### src/rtl/sap1_out_display.sv
// sap1_out_display: SAP-1 output value to BCD via sequential double-dabble,
// shown on a 3-digit multiplexed 7-segment display with a sticky halt dp.
module sap1_out_display #(
   parameter int REFRESH_DIV = 1000,
   parameter bit BLANK_LEAD  = 1'b1
) (
   input  logic        clk,
   input  logic        reset,
   input  logic [7:0]  out_value,
   input  logic        halt,
   output logic [11:0] bcd,
   output logic        conv_busy,
   output logic [6:0]  seg,
   output logic        dp,
   output logic [2:0]  an
);

   localparam int CW = (REFRESH_DIV > 1) ? $clog2(REFRESH_DIV) : 1;
   localparam logic [CW-1:0] R_LAST = CW'(REFRESH_DIV - 1);

   typedef enum logic [1:0] {
      IDLE,
      SHIFT,
      DONE
   } state_t;

   state_t      state;
   logic [7:0]  cap_value;
   logic [7:0]  bin;
   logic [11:0] scratch;
   logic [11:0] adj;
   logic [2:0]  step;

   logic [CW-1:0] rcnt;
   logic [1:0]    idx;
   logic [1:0]    nidx;
   logic          wrap;
   logic          halt_seen;
   logic [3:0]    digit;
   logic          blank;
   logic [6:0]    seg_next;

   function automatic logic [6:0] seg_of(input logic [3:0] d);
      logic [6:0] s;
      case (d)
         4'd0:    s = 7'h3F;
         4'd1:    s = 7'h06;
         4'd2:    s = 7'h5B;
         4'd3:    s = 7'h4F;
         4'd4:    s = 7'h66;
         4'd5:    s = 7'h6D;
         4'd6:    s = 7'h7D;
         4'd7:    s = 7'h07;
         4'd8:    s = 7'h7F;
         4'd9:    s = 7'h6F;
         default: s = 7'h00;
      endcase
      return s;
   endfunction

   // add-3 correction applied to every scratch nibble before each shift
   always_comb begin
      adj = scratch;
      for (int i = 0; i < 3; i++) begin
         if (scratch[i*4 +: 4] >= 4'd5)
            adj[i*4 +: 4] = scratch[i*4 +: 4] + 4'd3;
      end
   end

   // conversion FSM: load on a new value, 8 shift steps, then publish
   always_ff @(posedge clk or negedge reset) begin
      if (!reset) begin
         state     <= IDLE;
         cap_value <= 8'h00;
         bin       <= 8'h00;
         scratch   <= 12'h000;
         step      <= 3'd0;
         bcd       <= 12'h000;
         conv_busy <= 1'b0;
      end else begin
         unique case (state)
            IDLE: begin
               if (out_value != cap_value) begin
                  cap_value <= out_value;
                  bin       <= out_value;
                  scratch   <= 12'h000;
                  step      <= 3'd0;
                  conv_busy <= 1'b1;
                  state     <= SHIFT;
               end
            end
            SHIFT: begin
               {scratch, bin} <= {adj[10:0], bin, 1'b0};
               step <= step + 3'd1;
               if (step == 3'd7)
                  state <= DONE;
            end
            DONE: begin
               bcd       <= scratch;
               conv_busy <= 1'b0;
               state     <= IDLE;
            end
            default: state <= IDLE;
         endcase
      end
   end

   // next digit index and its segment pattern, from the published bcd only
   always_comb begin
      wrap  = (rcnt == R_LAST);
      nidx  = idx;
      if (wrap)
         nidx = (idx == 2'd2) ? 2'd0 : idx + 2'd1;
      digit = bcd[3:0];
      blank = 1'b0;
      unique case (1'b1)
         nidx == 2'd2: begin
            digit = bcd[11:8];
            blank = BLANK_LEAD && (bcd[11:8] == 4'd0);
         end
         nidx == 2'd1: begin
            digit = bcd[7:4];
            blank = BLANK_LEAD && (bcd[11:8] == 4'd0)
                    && (bcd[7:4] == 4'd0);
         end
         default: digit = bcd[3:0];
      endcase
      seg_next = blank ? 7'h00 : seg_of(digit);
   end

   // refresh scan: an, seg and dp registered together to avoid ghosting
   always_ff @(posedge clk or negedge reset) begin
      if (!reset) begin
         rcnt      <= '0;
         idx       <= 2'd0;
         an        <= 3'b001;
         seg       <= 7'h3F;
         dp        <= 1'b0;
         halt_seen <= 1'b0;
      end else begin
         rcnt      <= wrap ? '0 : rcnt + 1'b1;
         idx       <= nidx;
         an        <= 3'b001 << nidx;
         seg       <= seg_next;
         dp        <= (nidx == 2'd0) && (halt_seen || halt);
         halt_seen <= halt_seen || halt;
      end
   end

endmodule

### config.mk
export PLATFORM = asap7
export DESIGN_NAME = sap1_out_display
export DESIGN_NICKNAME = d
export VERILOG_FILES = /design/src/rtl/sap1_out_display.sv
export SDC_FILE = /design/constraint.sdc
export NUM_CORES = 1
export LEC_CHECK = 0
export ABC_AREA = 1
export BUFFER_PORTS_ARGS = -buffer_cell BUFx2_ASAP7_75t_R
export CAP_MARGIN = 20
export CORE_ASPECT_RATIO = 0.5
export CORE_MARGIN = 1
export CORE_UTILIZATION = 60
export CORNER = WC
export CTS_CLUSTER_SIZE = 24
export DETAILED_ROUTE_END_ITERATION = 7
export PLACE_DENSITY = 0.82
export SLEW_MARGIN = 20
export SYNTH_ARGS = -nofsm -noshare
export SYNTH_HDL_FRONTEND = slang
export SYNTH_SLANG_ARGS = --single-unit
### constraint.sdc
# times in ps, capacitances in fF
create_clock -name clk -period 650 [get_ports clk]
set_input_delay 97.5 -clock clk [delete_from_list [all_inputs] [get_ports clk]]
set_output_delay 97.5 -clock clk [all_outputs]
set_load 1 [all_outputs]
==> key figures, run 1 <==
Outcome
  – Status: finished, final reports clean

Setup path
  – Crit-path max FO: 10
  – CP Class: reg2reg
  – Reg-to-reg setup timing slack: 37 ps
  – CP Capture Type: flop
  – Worst EP required: 711 ps
  – Critical Path AT: 674 ps
  – Startpoint Class: flop

Placement
  – Buffers on Ports: 34
  – Detailed Place HPWL: 632 um
  – GPL Wtd Cong: 0.541

Drt
  – Post-route ant nets: 0
  – DR pass1 iterations: 3
  – Vias per cell: 6.40
  – DR iter-0 viols: 56
  – Wirelength, routed: 860 um
  – # DRC: 0
  – Via Count: 3521
  – Drt wl/cell: 1.56 um

Layout
  – Fill count: 504
  – Layout area overhead: 14.5%
  – Fin util: 0.701
  – ANT cells: 0
  – Share of cells above drive strength 1: 0.208
  – Final nets: 506

Timing
  – RSZ-0062 raised after global routing: false
  – # setup viols final: 0
  – Period utilisation layout: 0.943
  – Worst-Margin Slew: 166 ps
  – Max_slew headroom: 0.481
  – Setup TNS: 0 ps
  – Fmax achieved: 1630 MHz
  – Final Hold Violating Endpoints: 0
  – Pins over their slew limit: 0
  – Clock Skew: 6.55 ps
  – Tmin final: 613 ps

Global route
  – Overflow after GRT: 0
  – Total track usage: 0.0820
  – Largest net degree at the start of global routing: 51
  – First-pass GRT wire length: 1.47 mm
  – Vias in the first global route: 3260

Floorplan
  – I/O Pins: 35
  – Die span in y: 8.87 um
  – Core area: 92.6 um^2
  – Die Span X: 15.7 um
  – Initial core utilization: 0.612
  – Die Area: 140 um^2
  – Row cnt: 25

Synth
  – Distinct cells, synth: 29
  – FF+latch count, synth: 70
  – Syn. warnings: 1
  – Mapped Cells: 396
  – Mapped cell area: 56.7 um^2
  – Mean Syn Cell Area: 0.143 um^2
  – Seq/Total Area, Yosys: 0.468

Pwr
  – P_leak: 613 nW
  – Pwr dens: 6490 mW/mm^2
  – Maximum VDD drop: 0.00177 V

Min path
  – Class of the worst hold path: in2async

Clocking
  – Post-CTS Setup Bufs: 0
  – Clock sinks: 70
  – Clock Path Buffers: 2
  – Level count of the clock H-tree: 3
  – Clock Latency Late Sink: 92 ps
  – Root buf cell: BUFx4
  – CTS tree: built
  – Clock transition at path regs: 34 ps
  – Total CTS buffers: 9

Job
  – Max capacitance violation total: 0
[flip-flops by register name, indices dropped and copies added, names as in the netlist]
register	cells
conv_busy	1
state	2
bin	8
step	3
cap_value	8
dp	1
an	3
halt_seen	1
scratch	12
idx	2
seg	7
bcd	12
rcnt	10
[cells in the mapped netlist]
master       instances  area (um^2)
INVx1               62         2.71
NOR3x1               7         1.12
TIEHIx1              1       0.0437
OR3x1                3        0.262
NAND2x2              5        0.729
AO21x1              36         3.15
INVx4                1       0.0875
BUFx3                2        0.175
INVx5                1        0.102
NAND2x1             28         2.45
BUFx2               24         1.75
NOR2x1              56         4.90
XOR2x2              15         2.41
OAI21x1             16         1.87
NAND3x2              2        0.583
AND3x1               8        0.700
AND4x1               2        0.204
NOR2x2               3        0.437
OA21x2               9        0.919
AO22x1               4        0.525
AOI211x1             1        0.175
NAND3x1              8         1.28
AND2x2               6        0.525
OAI22x1              2        0.292
OR4x1                3        0.306
AO32x1              14         1.63
OR4x2                1        0.117
AOI21x1              6        0.700
DFFASRHQNx1         70         26.5
[metrics by stage]
step / hold WS, ps / std cells / power [W] / area, um^2 / setup slack (ps)
3_3_place_gp: 78.2 / 531 / 0.000343 / 62.4 / 52.9
5_1_grt: 21.8 / 550 / 0.000438 / 64.9 / 15.4
3_5_place_dp: 77.6 / 531 / 0.000345 / 62.4 / 41.4
2_1_floorplan: 54.7 / 465 / 0.000329 / 59.7 / 75.0
4_1_cts: 28.4 / 547 / 0.000422 / 64.4 / 38.4
6_report: 25.4 / 550 / 0.000422 / 64.9 / 37.1
[area by class of cell]
| class | instances | area [um^2] | share of cell area |
|---|---|---|---|
| Sequential cell | 70 | 26.5 | 0.409 |
| Clock buffer | 15 | 1.95 | 0.0301 |
| Tap cell | 50 | 1.46 | 0.0225 |
| Tie cell | 70 | 3.06 | 0.0472 |
| Multi-Input combinational cell | 235 | 25.3 | 0.389 |
| Inverter | 64 | 2.90 | 0.0447 |
| Clock inverter | 1 | 0.0729 | 0.00112 |
| Timing Repair Buffer | 45 | 3.66 | 0.0564 |
[timing repair]
| action | 4_1_cts | 5_1_grt |
|---|---|---|
| hold buffers | 0 | 1 |
| endpoints found under the hold margin | 0 | 7 |
| setup endpoints to repair | 0 | 0 |
| resized for setup | 0 | 0 |
[where the power goes]
group / internal, W / switching, W / leakage [nW]
Clock: 0.0000442 / 0.0000337 / 36.2
Combinational: 0.0000921 / 0.0000857 / 417
Sequential: 0.000136 / 0.0000292 / 159
Total: 0.000272 / 0.000149 / 613
[worst max-delay path: stages, from the launching register on]
cell	delay, ps
DFFASRHQNx1	117
NOR2x2	42
NAND3x2	46
INVx4	21
NAND2x2	46
OAI21x1	53
BUFx2	61
NAND3x1	31
NAND2x1	21
NOR2x1	35
AOI21x1	45
AND2x2	45
NOR2x1	16
[layer usage]
layer	GRT usage	wire, um	part of all wire	vias to the layer above
M5	0.0194	18	0.021	0
M2	0.182	324	0.38	1922
M3	0.166	439	0.51	183
M7	0	0	0	-
M6	0	0	0	0
M4	0.0331	77	0.090	26
M1	-	-	-	1390
[kinds of logic (layout without fill, tap and decap cells)]
logic type | after synthesis | after routing | synth area share
AO/OA/AOI/OAI | 88 | 88 | 0.163
buffers and inverters | 90 | 125 | 0.0851
AND/OR/NAND/NOR | 132 | 132 | 0.240
other | 1 | 70 | 0.000772
XOR/XNOR | 15 | 15 | 0.0424
flip-flops | 70 | 70 | 0.468
[path summary, 6_finish.rpt]
check / depth (start not counted) / from / endpoint
max: 12 / rcnt[0] / seg[0]
min: 2 / reset / idx[0]
max reg2reg: 12 / rcnt[0] / seg[0]
min reg2reg: 1 / halt_seen / halt_seen
max in group asynchronous: 5 / reset / bin[6]
min in group clk: 3 / halt / halt_seen
[cell usage in the layout (no fill, tap or decap), types with 2 or more instances in the layout]
cell type | synthesis | routed
DFFASRHQNx1 | 70 | 70
TIEHIx1 | 1 | 70
INVx1 | 62 | 62
NOR2x1 | 56 | 56
BUFx2 | 24 | 42
AO21x1 | 36 | 36
NAND2x1 | 28 | 28
OAI21x1 | 16 | 16
XOR2x2 | 15 | 15
AO32x1 | 14 | 14
OA21x2 | 9 | 9
BUFx4 | 0 | 9
NAND3x1 | 8 | 8
AND3x1 | 8 | 8
NOR3x1 | 7 | 7
AND2x2 | 6 | 6
AOI21x1 | 6 | 6
NAND2x2 | 5 | 5
AO22x1 | 4 | 4
NOR2x2 | 3 | 3
OR4x1 | 3 | 3
OR3x1 | 3 | 3
BUFx10 | 0 | 3
NAND3x2 | 2 | 2
OAI22x1 | 2 | 2
AND4x1 | 2 | 2
BUFx8 | 0 | 2
BUFx12 | 0 | 2
Power figures use the tool's default switching activity.
==> run 2: changes to the inputs <==
--- a/config.mk
+++ b/config.mk
@@ -10,11 +10,10 @@
 export CAP_MARGIN = 20
 export CORE_ASPECT_RATIO = 0.5
 export CORE_MARGIN = 1
-export CORE_UTILIZATION = 60
+export CORE_UTILIZATION = 45
 export CORNER = WC
 export CTS_CLUSTER_SIZE = 24
 export DETAILED_ROUTE_END_ITERATION = 7
-export PLACE_DENSITY = 0.82
 export SLEW_MARGIN = 20
 export SYNTH_ARGS = -nofsm -noshare
 export SYNTH_HDL_FRONTEND = slang
==> run 2 against run 1 <==
Effect of this change:
- fmax is 0.74% higher
- largest power group unchanged
- wire length is 3.0% higher
- highest routed layer unchanged
- clock skew up 0.39 ps
- critical path depth unchanged
- sequential cell count did not move
- total power shrank 2.0%
- largest cell class unchanged
- register-to-register slack better by 5 ps
==> key figures, run 2 (same netlist as run 1, synthesis figures left out) <==
Global route
  – Largest net degree at the start of global routing: 44 (-14%)
  – Overflow after GRT: 0 (unchanged)
  – Total track usage: 0.0644 (-0.0176)
  – Vias in the first global route: 3230 (-0.92%)
  – First-pass GRT wire length: 1.48 mm (+0.61%)

Setup path
  – Crit path capture: seg[0]
  – FF-to-FF path depth: 12 (unchanged)
  – Worst-path cell chain: NOR2x2, NAND3x2, INVx4, NAND2x2, OAI21x1, BUFx2, NAND3x1, NAND2x1, NOR2x1, AOI21x1, AND2x2, NOR2x1
  – R2r endpoint: seg[0]
  – CP Class: reg2reg
  – Slowest CP cell: DFFASRHQNx1
  – Critical Path Source: rcnt[0]
  – Worst EP required: 712 ps (about the same)
  – Worst R2R Start: rcnt[0]
  – Worst path max stage delay: 118 ps (about the same)
  – Critical Path AT: 670 ps (-4 ps)
  – Top delay family on crit path: simple AND/OR/NAND/NOR gates
  – Reg-to-reg setup timing slack: 42 ps (+5 ps)
  – Crit-path max FO: 10 (unchanged)
  – Crit. path cell count: 12 (unchanged)
  – Buffers & Inverters on Critical Path: 2 (unchanged)
  – CP most frequent cell: NOR2x1
  – CP Capture Type: flop
  – Startpoint Class: flop

Pwr
  – Design Power: 0.000413 W (-2.0%)
  – Pwr dens: 6400 mW/mm^2 (-1.4%)
  – Maximum VDD drop: 0.00171 V (-3.4%)
  – P_leak: 599 nW (-2.2%)

Clocking
  – # resized after CTS: 0 (unchanged)
  – Clock Path Buffers: 2 (unchanged)
  – Root buf cell: BUFx4
  – Clock transition at path regs: 33 ps (-2 ps)
  – Post-CTS Setup Bufs: 0 (unchanged)
  – Level count of the clock H-tree: 3 (unchanged)
  – Total CTS buffers: 9 (unchanged)
  – # hold bufs at CTS: 0 (unchanged)
  – Clock Latency Late Sink: 90 ps (about the same)
  – CTS tree: built
  – Clock sinks: 70 (unchanged)

Drt
  – M3 routed WL: 430 um (-2.1%)
  – Vias per cell: 6.28 (-1.9%)
  – Drt wl/cell: 1.59 um (+1.7%)
  – M4 Routed Length: 58 um (-25%)
  – Post-route ant nets: 0 (unchanged)
  – DR pass1 iterations: 2 (-1)
  – Wirelength, routed: 886 um (+3.0%)
  – # DRC: 0 (unchanged)
  – Via Count: 3498 (-0.65%)
  – Wire length on M2: 379 um (+17%)
  – DR iter-0 viols: 61 (+8.9%)
  – Max layer used: M5

Placement
  – Placed instance area: 62.6 um^2 (+0.44%)
  – Buffers on Ports: 34 (unchanged)
  – DP Worst Slack: 43.2 ps (+1.78 ps)
  – GPL Wtd Cong: 0.557 (+3.0%)
  – Detailed Place HPWL: 648 um (+2.5%)

Timing
  – # setup viols final: 0 (unchanged)
  – Max_slew headroom: 0.327 (-0.154)
  – Worst Slack Setup Final: 41.6 ps (+4.52 ps)
  – Period utilisation layout: 0.936 (-0.00696)
  – Pins over their slew limit: 0 (unchanged)
  – Clock Skew: 6.94 ps (+0.390 ps)
  – RSZ-0062 raised after global routing: false
  – Worst-Margin Slew: 215 ps (+49.4 ps)
  – Fmax achieved: 1640 MHz (+0.74%)
  – Setup TNS: 0 ps (unchanged)
  – Final Hold Violating Endpoints: 0 (unchanged)
  – Tmin final: 608 ps (-4.52 ps)

Outcome
  – Status: finished, final reports clean

Layout
  – Final nets: 506 (unchanged)
  – Share of cells above drive strength 1: 0.206 (-0.00159)
  – ANT cells: 0 (unchanged)
  – Post-route cell area: 64.6 um^2 (-0.56%)
  – Regs by FF count: bcd (12), scratch (12), rcnt (10)
  – Most frequent cells in the layout: 70 x DFFASRHQNx1, 70 x TIEHIx1, 62 x INVx1
  – Layout area overhead: 13.9%

Floorplan
  – Die Area: 178 um^2 (+27%)
  – Die span in y: 9.94 um (+12%)
  – Core area: 124 um^2 (+34%)
  – Initial core utilization: 0.458 (-0.155)
  – Die Span X: 17.9 um (+14%)
  – I/O Pins: 35 (unchanged)
  – Row cnt: 29 (+16%)

Min path
  – Class of the worst hold path: in2reg

Job
  – Max capacitance violation total: 0 (unchanged)
==> run 2: layer usage <==
layer | GRT usage | vias up
M1 | - | 1388
M2 | 0.146 | 1970
M3 | 0.126 | 112
M4 | 0.0266 | 28
M5 | 0.0160 | 0
M6 | 0 | 0
M7 | 0 | -
==> run 2: worst register-to-register path: stages, from the launching register on <==
cell and delay [ps]:
DFFASRHQNx1 118, NOR2x2 42, NAND3x2 47, INVx4 21, NAND2x2 46, OAI21x1 47, BUFx2 61, NAND3x1 34
NAND2x1 21, NOR2x1 36, AOI21x1 47, AND2x2 46, NOR2x1 16
==> run 2: where the power goes <==
part           switching, W  internal, W
Sequential        0.0000285     0.000136
Combinational     0.0000865    0.0000931
Clock             0.0000324    0.0000360
==> run 2: area by class of cell <==
class	count	area (um^2)
fill	676	59.3
sequential	70	26.5
multi-input combinational	235	25.3
timing repair buffer	45	3.40
tie	70	3.06
inverter	64	2.90
clock buffer	15	1.69
tap	58	1.69
==> run 2: how the worst min path moves through the flow <==
stage	start	end	slack, ps	cells after the start
after detailed placement	halt_seen	halt_seen	80	1
after floorplan	reset	an[0]	55	0
after global placement	halt_seen	halt_seen	80	1
final	halt	halt_seen	31	3
after global routing	halt	halt_seen	27	3
after CTS	halt	halt_seen	28	3
==> run 2: stage by stage <==
step	util	hold WS, ps	instances
floorplan	-	54.7	465
global placement	0.506	80.1	540
detailed placement	0.506	80.4	540
CTS	0.519	28.0	555
global route	0.521	27.3	557
finish	0.521	30.8	557
==> run 3: changes to the inputs <==
--- a/config.mk
+++ b/config.mk
@@ -14,6 +14,7 @@
 export CORNER = WC
 export CTS_CLUSTER_SIZE = 24
 export DETAILED_ROUTE_END_ITERATION = 7
+export PLACE_DENSITY_LB_ADDON = 0.1
 export SLEW_MARGIN = 20
 export SYNTH_ARGS = -nofsm -noshare
 export SYNTH_HDL_FRONTEND = slang
==> run 3 against run 2 <==
Effect of this change:
- design area about the same
- non-clock buffer count unchanged
- largest power group unchanged
- register-to-register slack is essentially flat
- largest cell class unchanged
- critical endpoint unchanged
- final cell count is 0.18% higher
- critical path type unchanged
==> key figures, run 3 (same netlist as run 1, synthesis figures left out) <==
Drt
  – Vias per cell: 6.16 (-2.0%)
  – Via Count: 3435 (-1.8%)
  – DR iter-0 viols: 70 (+15%)
  – DR pass1 iterations: 3 (+1)
  – Wire length on M2: 374 um (-1.3%)
  – # DRC: 0 (unchanged)
  – M3 routed WL: 413 um (-4.0%)
  – Post-route ant nets: 0 (unchanged)
  – Wirelength, routed: 863 um (-2.6%)
  – Drt wl/cell: 1.55 um (-2.8%)
  – M4 Routed Length: 56 um (-3.4%)

Timing
  – Tmin final: 607 ps (-1.12 ps)
  – Max_slew headroom: 0.358 (+0.0316)
  – Period utilisation layout: 0.934 (-0.00172)
  – Pins over their slew limit: 0 (unchanged)
  – # setup viols final: 0 (unchanged)
  – Final Hold Violating Endpoints: 0 (unchanged)
  – Fmax achieved: 1650 MHz (+0.18%)
  – Setup TNS: 0 ps (unchanged)
  – Worst-Margin Slew: 205 ps (-10.1 ps)
  – RSZ-0062 raised after global routing: false
  – Clock Skew: 5.88 ps (-1.05 ps)

Setup path
  – Slowest CP cell: DFFASRHQNx1
  – Worst-path cell chain: NOR2x2, NAND3x2, INVx4, NAND2x2, OAI21x1, BUFx2, NAND3x1, NAND2x1, NOR2x1, AOI21x1, AND2x2, NOR2x1
  – Reg-to-reg setup timing slack: 43 ps (about the same)
  – CP most frequent cell: NOR2x1
  – Crit-path max FO: 10 (unchanged)
  – Buffers & Inverters on Critical Path: 2 (unchanged)
  – CP Capture Type: flop
  – FF-to-FF path depth: 12 (unchanged)
  – Worst path max stage delay: 117 ps (about the same)
  – Top delay family on crit path: simple AND/OR/NAND/NOR gates
  – Startpoint Class: flop
  – Worst EP required: 710 ps (-2 ps)
  – Worst R2R Start: rcnt[0]
  – CP Class: reg2reg
  – Critical Path AT: 667 ps (-3 ps)
  – R2r endpoint: seg[0]

Clocking
  – Post-CTS Setup Bufs: 0 (unchanged)
  – Clock sinks: 70 (unchanged)
  – Clock Path Buffers: 2 (unchanged)
  – CTS tree: built
  – Clock transition at path regs: 32 ps (about the same)
  – Level count of the clock H-tree: 3 (unchanged)
  – Root buf cell: BUFx4
  – Clock Latency Late Sink: 89 ps (about the same)
  – Total CTS buffers: 9 (unchanged)
  – # hold bufs at CTS: 0 (unchanged)
  – # resized after CTS: 0 (unchanged)

Layout
  – ANT cells: 0 (unchanged)
  – Regs by FF count: bcd (12), scratch (12), rcnt (10)
  – Final nets: 506 (unchanged)
  – Layout area overhead: 14.0% (about the same)
  – Most frequent cells in the layout: 70 x DFFASRHQNx1, 70 x TIEHIx1, 62 x INVx1
  – Fill count: 713 (+5.5%)
  – Fin util: 0.521 (about the same)
  – Share of cells above drive strength 1: 0.208 (+0.00159)
  – Register area: 26.5 um^2 (unchanged)
  – Multi-input logic area: 25.3 um^2 (unchanged)

Global route
  – Largest net degree at the start of global routing: 46 (+4.5%)
  – First-pass GRT wire length: 1.47 mm (-0.67%)
  – Overflow after GRT: 0 (unchanged)
  – Total track usage: 0.0634 (-0.000984)
  – Vias in the first global route: 3226 (-0.12%)

Placement
  – Detailed Place HPWL: 633 um (-2.3%)
  – GPL Wtd Cong: 0.553 (-0.72%)
  – Buffers on Ports: 34 (unchanged)

Floorplan
  – I/O Pins: 35 (unchanged)
  – Die Span X: 17.9 um (unchanged)
  – Die Area: 178 um^2 (unchanged)
  – Initial core utilization: 0.458 (unchanged)
  – Core area: 124 um^2 (unchanged)
  – Die span in y: 9.94 um (unchanged)
  – Row cnt: 29 (unchanged)

Pwr
  – Pwr dens: 6380 mW/mm^2 (-0.28%)
  – P_leak: 599 nW (about the same)
  – Maximum VDD drop: 0.00183 V (+7.3%)

Min path
  – Class of the worst hold path: in2async

Outcome
  – Status: finished, final reports clean

Job
  – Max capacitance violation total: 0 (unchanged)
run 3: cell types whose count changed in the layout (fill, tap and decap cells not counted), sizes merged:
cell / previous run / this run
BUF: 60 / 61
run 3: worst max-delay path by stage:
stage,startpoint,to,slack (ps),cells after the start
finish,rcnt[0],seg[0],43,12
detailed placement,rcnt[0],seg[0],44,12
CTS,rcnt[0],seg[0],39,12
global placement,rcnt[0],seg[0],56,12
floorplan,rcnt[0],seg[0],75,12
global route,rcnt[0],seg[0],15,12
run 3: where the power goes:
group	total (W)	internal, W	switching [W]
Clock	0.0000680	0.0000361	0.0000318
Sequential	0.000164	0.000136	0.0000278
Combinational	0.000180	0.0000928	0.0000870
run 3: worst reg2reg max path: stages, from the launching register on:
cell,delay [ps]
DFFASRHQNx1,117
NOR2x2,43
NAND3x2,46
INVx4,21
NAND2x2,45
OAI21x1,48
BUFx2,61
NAND3x1,33
NAND2x1,20
NOR2x1,36
AOI21x1,46
AND2x2,45
NOR2x1,16
run 3: per-stage QoR:
stage | hold WS (ps) | instances | setup WS [ps] | power [W] | cell area (um^2)
final | 17.6 | 558 | 42.7 | 0.000412 | 64.6
after floorplan | 54.7 | 465 | 75.0 | 0.000329 | 59.7
after CTS | 16.2 | 556 | 39.4 | 0.000414 | 64.4
after detailed placement | 80.3 | 540 | 43.5 | 0.000346 | 62.6
after global routing | 16.6 | 558 | 15.4 | 0.000430 | 64.6
after global placement | 80.2 | 540 | 56.0 | 0.000345 | 62.6
run 3: cell type report:
class                   count  area share
clock buffers              16      0.0269
inverters                  64      0.0449
multi-input cells         235       0.391
flip-flops and latches     70       0.411
well taps                  58      0.0262
tie cells                  70      0.0474
repair buffers             45      0.0526
run 3: metal layers:
metal / GRT usage / share of wire / vias to the layer above
M1: - / - / 1389
M2: 0.146 / 0.43 / 1891
M3: 0.124 / 0.48 / 131
M4: 0.0241 / 0.065 / 24
M5: 0.0158 / 0.021 / 0
M6: 0 / 0 / 0
M7: 0 / 0 / -
